==> src/rtl/key_event_pkg.sv <==
// Shared constants, counter action encoding and seven-segment decode
// for the front-panel key event counter.
package key_event_pkg;

  localparam int NUM_KEYS = 3;
  localparam int KEY_STEP = 0;
  localparam int KEY_LOAD = 1;
  localparam int KEY_CLR  = 2;

  // Active-low segments, bit order g..a
  localparam logic [6:0] SEG_BLANK = 7'b1111111;
  localparam logic [15:0][6:0] SEG_TABLE = {
    7'b0001110,  // F
    7'b0000110,  // E
    7'b0100001,  // d
    7'b1000110,  // C
    7'b0000011,  // b
    7'b0001000,  // A
    7'b0010000,  // 9
    7'b0000000,  // 8
    7'b1111000,  // 7
    7'b0000010,  // 6
    7'b0010010,  // 5
    7'b0011001,  // 4
    7'b0110000,  // 3
    7'b0100100,  // 2
    7'b1111001,  // 1
    7'b1000000   // 0
  };

  typedef enum logic [1:0] {
    ACT_NONE,
    ACT_STEP,
    ACT_LOAD,
    ACT_CLR
  } action_e;

  function automatic logic [6:0] hex_to_seg(input logic [3:0] nib);
    logic [6:0] seg;
    seg = SEG_BLANK;
    for (int i = 0; i < 16; i++) begin
      if (nib == 4'(i)) seg = SEG_TABLE[i];
    end
    return seg;
  endfunction

endpackage

==> src/rtl/key_debounce.sv <==
// One push-button: two-flop synchroniser, debounce counter and a
// registered one-cycle pulse on each debounced press (1 -> 0).
module key_debounce #(
  parameter int DEBOUNCE_CYCLES = 500000
) (
  input  logic clk,
  input  logic rst_n,
  input  logic raw_n_i,
  output logic press_o
);

  localparam int CW = (DEBOUNCE_CYCLES > 1) ? $clog2(DEBOUNCE_CYCLES) : 1;
  localparam logic [CW-1:0] CNT_LAST = CW'(DEBOUNCE_CYCLES - 1);

  logic          meta_q;
  logic          sync_q;
  logic          stable_q;
  logic          stable_d;
  logic          prev_q;
  logic          press_q;
  logic          press_d;
  logic [CW-1:0] cnt_q;
  logic [CW-1:0] cnt_d;

  always_comb begin
    stable_d = stable_q;
    cnt_d    = '0;
    if (sync_q != stable_q) begin
      if (cnt_q == CNT_LAST) begin
        stable_d = sync_q;
      end else begin
        cnt_d = cnt_q + CW'(1);
      end
    end
  end

  // Edge detect on the registered stable level so the pulse trails the flip by a cycle
  assign press_d = prev_q & ~stable_q;

  always_ff @(posedge clk or negedge rst_n) begin
    if (!rst_n) begin
      meta_q   <= 1'b1;
      sync_q   <= 1'b1;
      stable_q <= 1'b1;
      prev_q   <= 1'b1;
      cnt_q    <= '0;
      press_q  <= 1'b0;
    end else begin
      meta_q   <= raw_n_i;
      sync_q   <= meta_q;
      stable_q <= stable_d;
      prev_q   <= stable_q;
      cnt_q    <= cnt_d;
      press_q  <= press_d;
    end
  end

  assign press_o = press_q;

endmodule

==> src/rtl/key_event_counter.sv <==
// DE1 front-panel counter: debounced KEY[2:0] drive a clear/load/step
// counter shown on the hex displays and the red LEDs.
module key_event_counter
  import key_event_pkg::*;
#(
  parameter int DEBOUNCE_CYCLES = 500000,
  parameter int CNT_WIDTH       = 8,
  parameter int NUM_DIGITS      = 2
) (
  input  logic                    clk,
  input  logic                    rst_n,
  input  logic [2:0]              key_n,
  input  logic [9:0]              sw,
  output logic [7*NUM_DIGITS-1:0] hex,
  output logic [9:0]              ledr
);

  localparam int SW_WRAP = 8;
  localparam int SW_DOWN = 9;
  localparam int HEX_W   = NUM_DIGITS * 4;
  localparam logic [CNT_WIDTH-1:0] CNT_MAX = '1;

  logic [9:0]           sw_meta_q;
  logic [9:0]           sw_sync_q;
  logic [NUM_KEYS-1:0]  press;
  action_e              action;
  logic [CNT_WIDTH-1:0] count_q;
  logic [CNT_WIDTH-1:0] count_d;
  logic                 limit_q;
  logic                 limit_d;
  logic                 strobe_q;
  logic                 strobe_d;
  logic [HEX_W-1:0]     count_ext;

  always_ff @(posedge clk or negedge rst_n) begin
    if (!rst_n) begin
      sw_meta_q <= '1;
      sw_sync_q <= '1;
    end else begin
      sw_meta_q <= sw;
      sw_sync_q <= sw_meta_q;
    end
  end

  genvar gi;
  generate
    for (gi = 0; gi < NUM_KEYS; gi++) begin : g_key
      key_debounce #(
        .DEBOUNCE_CYCLES(DEBOUNCE_CYCLES)
      ) u_debounce (
        .clk     (clk),
        .rst_n   (rst_n),
        .raw_n_i (key_n[gi]),
        .press_o (press[gi])
      );
    end
  endgenerate

  // Coincident presses: only the highest-priority one is acted on
  always_comb begin
    action = ACT_NONE;
    if (press[KEY_CLR]) begin
      action = ACT_CLR;
    end else if (press[KEY_LOAD]) begin
      action = ACT_LOAD;
    end else if (press[KEY_STEP]) begin
      action = ACT_STEP;
    end
  end

  always_comb begin
    count_d  = count_q;
    limit_d  = limit_q;
    strobe_d = 1'b0;
    unique case (action)
      ACT_CLR: begin
        count_d  = '0;
        limit_d  = 1'b0;
        strobe_d = 1'b1;
      end
      ACT_LOAD: begin
        count_d  = CNT_WIDTH'(sw_sync_q[7:0]);
        strobe_d = 1'b1;
      end
      ACT_STEP: begin
        strobe_d = 1'b1;
        if (sw_sync_q[SW_DOWN]) begin
          if (count_q == '0) begin
            limit_d = 1'b1;
            if (sw_sync_q[SW_WRAP]) count_d = CNT_MAX;
          end else begin
            count_d = count_q - CNT_WIDTH'(1);
          end
        end else begin
          if (count_q == CNT_MAX) begin
            limit_d = 1'b1;
            if (sw_sync_q[SW_WRAP]) count_d = '0;
          end else begin
            count_d = count_q + CNT_WIDTH'(1);
          end
        end
      end
      default: ;
    endcase
  end

  always_ff @(posedge clk or negedge rst_n) begin
    if (!rst_n) begin
      count_q  <= '0;
      limit_q  <= 1'b0;
      strobe_q <= 1'b0;
    end else begin
      count_q  <= count_d;
      limit_q  <= limit_d;
      strobe_q <= strobe_d;
    end
  end

  assign count_ext = HEX_W'(count_q);

  generate
    for (gi = 0; gi < NUM_DIGITS; gi++) begin : g_digit
      logic [6:0] seg_q;
      always_ff @(posedge clk or negedge rst_n) begin
        if (!rst_n) begin
          seg_q <= SEG_TABLE[0];
        end else begin
          seg_q <= hex_to_seg(count_ext[4*gi +: 4]);
        end
      end
      assign hex[7*gi +: 7] = seg_q;
    end
  endgenerate

  assign ledr = {strobe_q, limit_q, 8'(count_q)};

endmodule

==> config.mk <==
export PLATFORM = asap7
export DESIGN_NAME = key_event_counter
export DESIGN_NICKNAME = d
export VERILOG_FILES = /design/src/rtl/key_event_pkg.sv /design/src/rtl/key_debounce.sv /design/src/rtl/key_event_counter.sv
export SDC_FILE = /design/constraint.sdc
export NUM_CORES = 1
export LEC_CHECK = 0
export ABC_AREA = 1
export CORE_MARGIN = 1
export CORE_UTILIZATION = 63
export CORNER = WC
export DETAILED_ROUTE_END_ITERATION = 8
export DONT_BUFFER_PORTS = 1
export GPL_ROUTABILITY_DRIVEN = 0
export GPL_TIMING_DRIVEN = 1
export PLACE_DENSITY = 0.88
export SLEW_MARGIN = 20
export SYNTH_ARGS = -nofsm -noshare
export SYNTH_HDL_FRONTEND = slang
export SYNTH_SLANG_ARGS = --single-unit
==> constraint.sdc <==
# times in ps, capacitances in fF
create_clock -name clk -period 455 [get_ports clk]
set_clock_uncertainty 5 [all_clocks]
set_input_delay 68.25 -clock clk [delete_from_list [all_inputs] [get_ports clk]]
set_output_delay 68.25 -clock clk [all_outputs]
set_load 2 [all_outputs]
==> impl_metrics.tcl, run 1 <==
set metrics [dict create \
    worstMarginPinSlew_ps 170.6 \
    cts-root-buf "BUFx4" \
    netSwitchingFraction_pct 25.35 \
    hold_viol 0 \
    areaGrowthSynthToFinish_pct 18.91 \
    final_common_cell "INVx1" \
    cts_max_path_buffers 2 \
    synth_top_cell_area_share_pct 48.40 \
    cpMostUsedCell "NOR2x1" \
    setup_viol_count_final 0 \
    cp-startpoint "g_key[2].u_debounce.cnt_q[0]" \
    fp-row-count 44 \
    gr-total-overflow 0 \
    clock_latency_ps 122 \
    worstPathArrival_ps 521 \
    drive_above_1_share_pct 20.73 \
    pin_count 39 \
    status "finished, final reports clean" \
    intPower_mw 0.3300 \
    cp.buffers_inverters 0 \
    dpl.hpwl_um 1029 \
    worstPathRequired_ps 536 \
    wl_m3_um 908 \
    fin_cells 937 \
    yosys_register_bits 116 \
    critPathKind "reg2reg" \
    period_share_pct 96.71 \
    comb_power_share_pct 7.2 \
    finalSetupTns_ps 0 \
    worst_path_largest_cell_delay_ps 113 \
    crit_path_end_kind "register" \
    cts.sinks 116 \
    placedCellCount 848 \
    die_area_sq_um 196.2 \
    finalWirelength_um 1591 \
    max_freq_mhz 2273 \
    cp-start-kind "register" \
    yosysTopAreaCell "DFFASRHQNx1" \
    netlist_area_sq_um 90.85 \
    cts_tree "built" \
    wl_per_cell_um 1.698 \
    clkPwrFrac_pct 58.5 \
    wl_m2_um 495 \
    cts_made_buffers 17 \
    cp_slowest_cell "DFFASRHQNx1" \
    htreeDepth 4 \
    vias 5947 \
    final_cell_mix "INVx1, DFFASRHQNx1, TIEHIx1" \
    rsz0062_at_grt "false" \
    grt_usage_pct 10.47 \
    grt_pass1_wl_um 2623 \
    drv_slew 0 \
    crit_chain "NOR2x1 -> AND3x1 -> NAND2x1 -> NOR2x1 -> NAND2x1 -> OA21x2 -> NOR2x1" \
    holdWs_ps 13.25 \
    timing.rr.start "g_key[2].u_debounce.cnt_q[0]" \
    clk_pin_slew_ps 20 \
    synth_cell_type_count 35 \
    io_buffers 0 \
    synthTopCellsByArea "DFFASRHQNx1, NOR2x1, INVx1" \
    critical-path-top-delay-family "simple AND/OR/NAND/NOR gates" \
    fillCellCount 617 \
    yosys_warnings 1 \
    hold_path.class "in2async" \
    vias_per_cell 6.347 \
    power.density_nw_per_um2 4105 \
    wl_m4_um 147 \
    worst-path-max-fanout 5 \
    pwr-share-seq_pct 34.3 \
    drc 0 \
    p_leak_nw 1072 \
    layout_min_cycle_time_ps 440.0 \
    drtIter0Drc 115 \
    fp.dieW_um 14.01 \
    p_switching_mw 0.1124 \
    ant_nets 0 \
    antenna_cells 0 \
    slew_headroom_pct 46.69 \
    final_util_pct 76.19 \
    seq_area_frac_synth_pct 48.40 \
    initial_core_util_pct 64.08 \
    grt_pass1_vias 5693 \
    grt_max_degree 117 \
    dr.pass1.iters 4 \
    die_h_um 14.01 \
    core_sq_um 141.8 \
    syn_area_per_cell_sq_um 0.1411 \
    route.top_layer_used "M5" \
    max_cap_violations 0 \
    fin_nets 853 \
    ir_worst_vdd_v 0.001894 \
    syn_inst 644 \
]
==> synthesized netlist by cell type (all sizes together) <==
master,count
AND2,27
AND3,45
AND4,18
AO21,28
AO22,2
AO221,2
AOI21,36
AOI22,5
AOI221,3
BUF,16
DFFASRHQN,116
INV,129
NAND2,63
NAND3,14
NOR2,80
NOR3,3
OA21,8
OA211,2
OA22,2
OAI21,23
OR2,4
OR3,1
OR4,3
TIEHI,1
XNOR2,3
XOR2,10
==> stage by stage <==
step	cell area (sq um)	power, mW	setup WS [ps]
floorplan	95.88	0.1705	20.40
global placement	97.88	0.1722	32.04
detailed placement	97.88	0.1725	22.00
CTS	107.0	0.4404	15.45
global route	108.0	0.4568	0.1578
finish	108.0	0.4435	14.99
==> power groups by stage <==
stage	clock network, mW	registers [mW]	logic [mW]
3_5_place_dp	0	0.155	0.0175
4_1_cts	0.260	0.152	0.0287
6_report	0.259	0.152	0.0321
2_1_floorplan	0	0.155	0.0160
5_1_grt	0.271	0.152	0.0341
3_3_place_gp	0	0.155	0.0174
==> area by class of cell <==
type / instances / area (sq um) / share of cell area [%]
Sequential cell: 116 / 43.97 / 40.71
Multi-Input combinational cell: 382 / 39.25 / 36.33
Timing Repair Buffer: 76 / 6.371 / 5.898
Inverter: 129 / 5.774 / 5.345
Tie cell: 116 / 5.074 / 4.697
Clock buffer: 28 / 4.870 / 4.508
Tap cell: 88 / 2.566 / 2.375
Clock inverter: 2 / 0.1458 / 0.1350
==> registers in the layout (all words and copies together), names as in the netlist <==
register,cells
count_ext,8
g_key.u_debounce.meta_q,3
g_digit.seg_q,14
sw_sync_q,10
g_key.u_debounce.cnt_q,57
limit_q,1
sw_meta_q,10
g_key.u_debounce.prev_q,3
g_key.u_debounce.sync_q,3
g_key.u_debounce.press_o,3
strobe_q,1
g_key.u_debounce.stable_q,3
==> cells by family after synthesis <==
| logic type | share of synthesized area [%] |
|---|---|
| simple gates | 27.07 |
| buf+inv | 8.345 |
| flops | 48.40 |
| compound gates | 13.83 |
| xor+xnor | 2.295 |
| other cells | 0.04815 |
==> worst paths after layout <==
check / endpoint / slack (ps) / cells after the start
min reg2reg: sw_sync_q[4] / 57 / 1
max in group asynchronous: g_key[2].u_debounce.meta_q / 225 / 6
min in group clk: sw_meta_q[0] / 23 / 4
min: g_digit[0].seg_q[1] / 13 / 4
max reg2reg: g_key[2].u_debounce.cnt_q[15] / 15 / 7
max: g_key[2].u_debounce.cnt_q[15] / 15 / 7
==> worst reg2reg max path: cells and delay by family (launching register included) <==
kind	cells	stage delay [ps]
flip-flops	1	113
AND/OR/NAND/NOR	6	243
AO/OA/AOI/OAI	1	45
==> timing repair <==
item	in CTS	in global routing
setup buffers	1	0
hold buffers	54	2
pin swaps	0	1
hold endpoints to repair	129	24
endpoints found under the setup margin	1	1
==> layer usage <==
layer	up-vias	GRT usage, %
M6	0	0
M7	-	0
M3	317	24.11
M2	3287	20.65
M5	0	3.183
M1	2304	-
M4	39	2.805
No activity file was read; power rests on OpenSTA's default activity.
==> run 2: changes to the inputs <==
Settings changed: CORE_UTILIZATION 63 to 60, PLACE_DENSITY 0.88 to 0.85.
==> impl_metrics.tcl, run 2 (synthesis results as in run 1) <==
set metrics [dict create \
    layout_min_cycle_time_ps 436.4 \
    finalSetupTns_ps 0 \
    worstPathRequired_ps 536 \
    final_cell_mix "INVx1, DFFASRHQNx1, TIEHIx1" \
    clkPwrFrac_pct 59.9 \
    max_cap_violations 0 \
    areaGrowthSynthToFinish_pct 19.58 \
    cp.buffers_inverters 0 \
    grt_pass1_wl_um 2666 \
    worst-path-max-fanout 7 \
    holdWs_ps 15.11 \
    fin_nets 857 \
    fillCellCount 633 \
    p_switching_mw 0.1134 \
    cts_tree "built" \
    dr.pass1.iters 4 \
    hold_viol 0 \
    critical-path-top-delay-family "simple AND/OR/NAND/NOR gates" \
    final_util_pct 72.94 \
    crit_path_end_kind "register" \
    fp.dieW_um 14.31 \
    intPower_mw 0.3432 \
    worstMarginPinSlew_ps 130.7 \
    drc 0 \
    ir_worst_vdd_v 0.001910 \
    comb_power_share_pct 7.0 \
    largest_reg_flops 57 \
    clk_pin_slew_ps 20 \
    max_freq_mhz 2292 \
    drtIter0Drc 129 \
    dpl.hpwl_um 1058 \
    fin_area_sq_um 108.6 \
    ant_nets 0 \
    cts_max_path_buffers 2 \
    antenna_cells 0 \
    setup_viol_count_final 0 \
    pwr-share-seq_pct 33.1 \
    initial_core_util_pct 61.00 \
    power.density_nw_per_um2 4213 \
    period_share_pct 95.91 \
    htreeDepth 4 \
    multiInputGateArea_sq_um 39.25 \
    core_sq_um 148.9 \
    die_area_sq_um 204.6 \
    status "finished, final reports clean" \
    cp-start-kind "register" \
    cts-root-buf "BUFx4" \
    cts.sinks 116 \
    pin_count 39 \
    worstPathArrival_ps 517 \
    cts_setup_buffers 0 \
    gr-total-overflow 0 \
    dpl_cell_area_sq_um 98.31 \
    cp_slowest_cell "DFFASRHQNx1" \
    clock_latency_ps 123 \
    p_leak_nw 1084 \
    drive_above_1_share_pct 21.31 \
    finalWirelength_um 1590 \
    hold_path.class "in2async" \
    drv_slew 0 \
    crit_chain "NAND2x2 -> NOR2x1 -> NAND3x1 -> NOR2x1 -> OAI21x1 -> AOI21x1 -> AOI21x1" \
    io_buffers 0 \
    die_h_um 14.31 \
    cts_made_buffers 17 \
    rsz0062_at_grt "false" \
    fp-row-count 45 \
    netSwitchingFraction_pct 24.78 \
    reg_top3 "g_key.u_debounce.cnt_q x57, g_digit.seg_q x14" \
    vias 6027 \
    worst_path_largest_cell_delay_ps 132 \
    final_common_cell "INVx1" \
    grt_usage_pct 9.876 \
    critPathKind "reg2reg" \
    seqCellArea_sq_um 43.97 \
    grt_max_degree 117 \
    grt_pass1_vias 5847 \
    vias_per_cell 6.385 \
    slew_headroom_pct 59.14 \
    top_register "g_key.u_debounce.cnt_q" \
    wl_per_cell_um 1.684 \
]
## run 2: worst paths after layout
path | start | to | slack [ps] | cells after the start
worst max register to register | count_ext[1] | count_ext[6] | 19 | 7
max in group asynchronous | rst_n | sw_meta_q[3] | 237 | 6
min in group clk | sw[7] | sw_meta_q[7] | 20 | 4
worst max-delay path | count_ext[1] | count_ext[6] | 19 | 7
worst min register to register | g_key[2].u_debounce.meta_q | g_key[2].u_debounce.sync_q | 61 | 1
worst min-delay path | rst_n | g_digit[1].seg_q[0] | 15 | 4
## run 2: power by group through the flow
stage                     Sequential [mW]  Combinational (mW)  Clock, mW
after floorplan                     0.155              0.0160          0
after global placement              0.155              0.0177          0
after detailed placement            0.155              0.0179          0
after CTS                           0.152              0.0291      0.274
after global routing                0.152              0.0340      0.284
final                               0.152              0.0319      0.274
## run 2: per-layer routing
metal | global-route usage (%) | wire, um
M2 | 19.74 | 508
M3 | 22.23 | 903
M4 | 2.983 | 142
M5 | 3.029 | 36
M6 | 0 | 0
M7 | 0 | 0
## run 2: repair_timing
item | 4_1_cts | 5_1_grt
endpoints found under the hold margin | 129 | 41
hold buffers | 54 | 2
setup endpoints to repair | 1 | 0
## run 2: worst register-to-register path, stage delays in order (launching register included)
cell and delay, ps:
DFFASRHQNx1 132, NAND2x2 62, NOR2x1 58, NAND3x1 46
NOR2x1 26, OAI21x1 30, AOI21x1 21, AOI21x1 23
## run 2: area by class of cell
cell class                      count  area share [%]
Clock inverter                      1         0.06710
Tap cell                           90           2.416
Sequential cell                   116           40.48
Clock buffer                       30           4.872
Tie cell                          116           4.670
Multi-Input combinational cell    382           36.13
Inverter                          129           5.328
Timing Repair Buffer               80           6.039
## run 2: stage by stage
step	worst slack (ps)	instances	power, mW
3_5_place_dp	27.65	855	0.1726
5_1_grt	0.07938	944	0.4699
6_report	18.61	944	0.4577
2_1_floorplan	20.40	759	0.1705
4_1_cts	18.00	940	0.4548
3_3_place_gp	37.21	855	0.1723
==> run 3: changes to the inputs <==
Clock period 455 ps to 517 ps, I/O delays scaled along.
==> impl_metrics.tcl, run 3 (synthesis results as in run 1) <==
set metrics [dict create \
    status "finished, final reports clean" \
    grt_pass1_vias 5591 \
    io_buffers 0 \
    reg2reg_slack_ps 50 \
    drc 0 \
    grt_pass1_wl_um 2509 \
    worstPathArrival_ps 572 \
    gr-total-overflow 0 \
    fp.dieW_um 14.31 \
    die_h_um 14.31 \
    cts_hold_buf 54 \
    htreeDepth 4 \
    clkPwrFrac_pct 58.7 \
    largest_reg_flops 57 \
    cts-root-buf "BUFx4" \
    dpl_cell_area_sq_um 97.35 \
    cts_setup_buffers 0 \
    hold_viol 0 \
    cts_tree "built" \
    finalSetupTns_ps 0 \
    top_register "g_key.u_debounce.cnt_q" \
    cts_made_buffers 17 \
    final_common_cell "INVx1" \
    period_share_pct 90.29 \
    fin_cells 932 \
    placedCellCount 842 \
    cts_max_path_buffers 2 \
    netSwitchingFraction_pct 29.43 \
    core_sq_um 148.9 \
    setup_viol_count_final 0 \
    layout_min_cycle_time_ps 466.8 \
    areaGrowthSynthToFinish_pct 18.76 \
    power.density_nw_per_um2 3619 \
    crit_path_end_kind "register" \
    die_area_sq_um 204.6 \
    reg_top3 "g_key.u_debounce.cnt_q x57, g_digit.seg_q x14" \
    clk_pin_slew_ps 23 \
    drtIter0Drc 187 \
    clock_latency_ps 125 \
    hold_path.class "in2async" \
    r2r_cells 8 \
    p_leak_nw 1058 \
    initial_core_util_pct 61.00 \
    pin_count 39 \
    vias_per_cell 6.340 \
    m2_usage_pct 19.59 \
    grt_usage_pct 9.284 \
    intPower_mw 0.2745 \
    fp-row-count 45 \
    p_switching_mw 0.1149 \
    critPathKind "reg2reg" \
    rsz0062_at_grt "false" \
    worstMarginPinSlew_ps 164.7 \
    fin_nets 844 \
    max_freq_mhz 2142 \
    drive_above_1_share_pct 20.07 \
    finalWirelength_um 1497 \
    grtUsagem4_pct 3.461 \
    ant_nets 0 \
    slew_headroom_pct 48.53 \
    fin_area_sq_um 107.9 \
    pwr-share-seq_pct 34.1 \
    drv_slew 0 \
    comb_power_share_pct 7.1 \
    worstPathRequired_ps 622 \
    final_cell_mix "INVx1, DFFASRHQNx1, TIEHIx1" \
    max_cap_violations 0 \
    cp-start-kind "register" \
    vias 5909 \
    wl_per_cell_um 1.606 \
    worst-path-max-fanout 7 \
    grtUsagem3_pct 19.54 \
    gr-max-usage-layer "M2" \
    dr.pass1.iters 4 \
    antenna_cells 0 \
    cts.sinks 116 \
    grt_max_degree 117 \
    ir_worst_vdd_v 0.001848 \
    dpl.hpwl_um 1017 \
]
==> run 3: cell types whose count changed in the layout (fill, tap and decap cells not counted), sizes merged <==
cell,delta
BUF,-23
INV,+9
CKINVDC,+2
==> run 3: final timing paths <==
| kind | start | endpoint |
|---|---|---|
| worst max register to register | count_ext[0] | count_ext[3] |
| min in group clk | key_n[2] | g_key[2].u_debounce.meta_q |
| max in group asynchronous | rst_n | g_key[2].u_debounce.meta_q |
| worst min register to register | sw_meta_q[8] | sw_sync_q[8] |
| worst min-delay path | rst_n | g_digit[1].seg_q[1] |
| worst max-delay path | count_ext[0] | count_ext[3] |
==> run 3: through the flow <==
step                util (%)  total power, mW  worst slack [ps]  hold WS (ps)
CTS                    71.76           0.3891             54.44         14.75
global placement       65.36           0.1514             73.33         39.11
floorplan                  -           0.1502             82.40         29.71
detailed placement     65.36           0.1517             62.47         40.46
global route           72.44           0.4023             36.73         17.51
finish                 72.44           0.3905             50.18         20.72
==> run 3: power groups by stage <==
stage | Clock, mW | Combinational, mW | Sequential, mW
4_1_cts | 0.231 | 0.0253 | 0.133
3_5_place_dp | 0 | 0.0155 | 0.136
5_1_grt | 0.239 | 0.0298 | 0.133
6_report | 0.229 | 0.0279 | 0.133
2_1_floorplan | 0 | 0.0142 | 0.136
3_3_place_gp | 0 | 0.0153 | 0.136
==> run 3: final cells by class <==
class	instances	area [sq um]
Tap cell	90	2.624
Clock buffer	20	3.922
Inverter	129	5.774
Multi-Input combinational cell	382	39.25
Tie cell	116	5.074
Fill cell	651	41.04
Timing Repair Buffer	67	5.715
Clock inverter	12	1.560
Sequential cell	116	43.97
==> run 3: routing by layer <==
layer	share of wire (%)	routed length, um
M2	34	506
M3	55	818
M4	9.3	139
M5	2.2	33
M6	0	0
M7	0	0
==> run 3: critical path, stage by stage (launching register included) <==
cell,delay (ps)
DFFASRHQNx1,144
NOR2x2,55
NAND2x2,46
NOR2x2,29
NAND2x2,25
AOI21x1,39
BUFx2,56
OAI21x1,27
OAI21x1,23
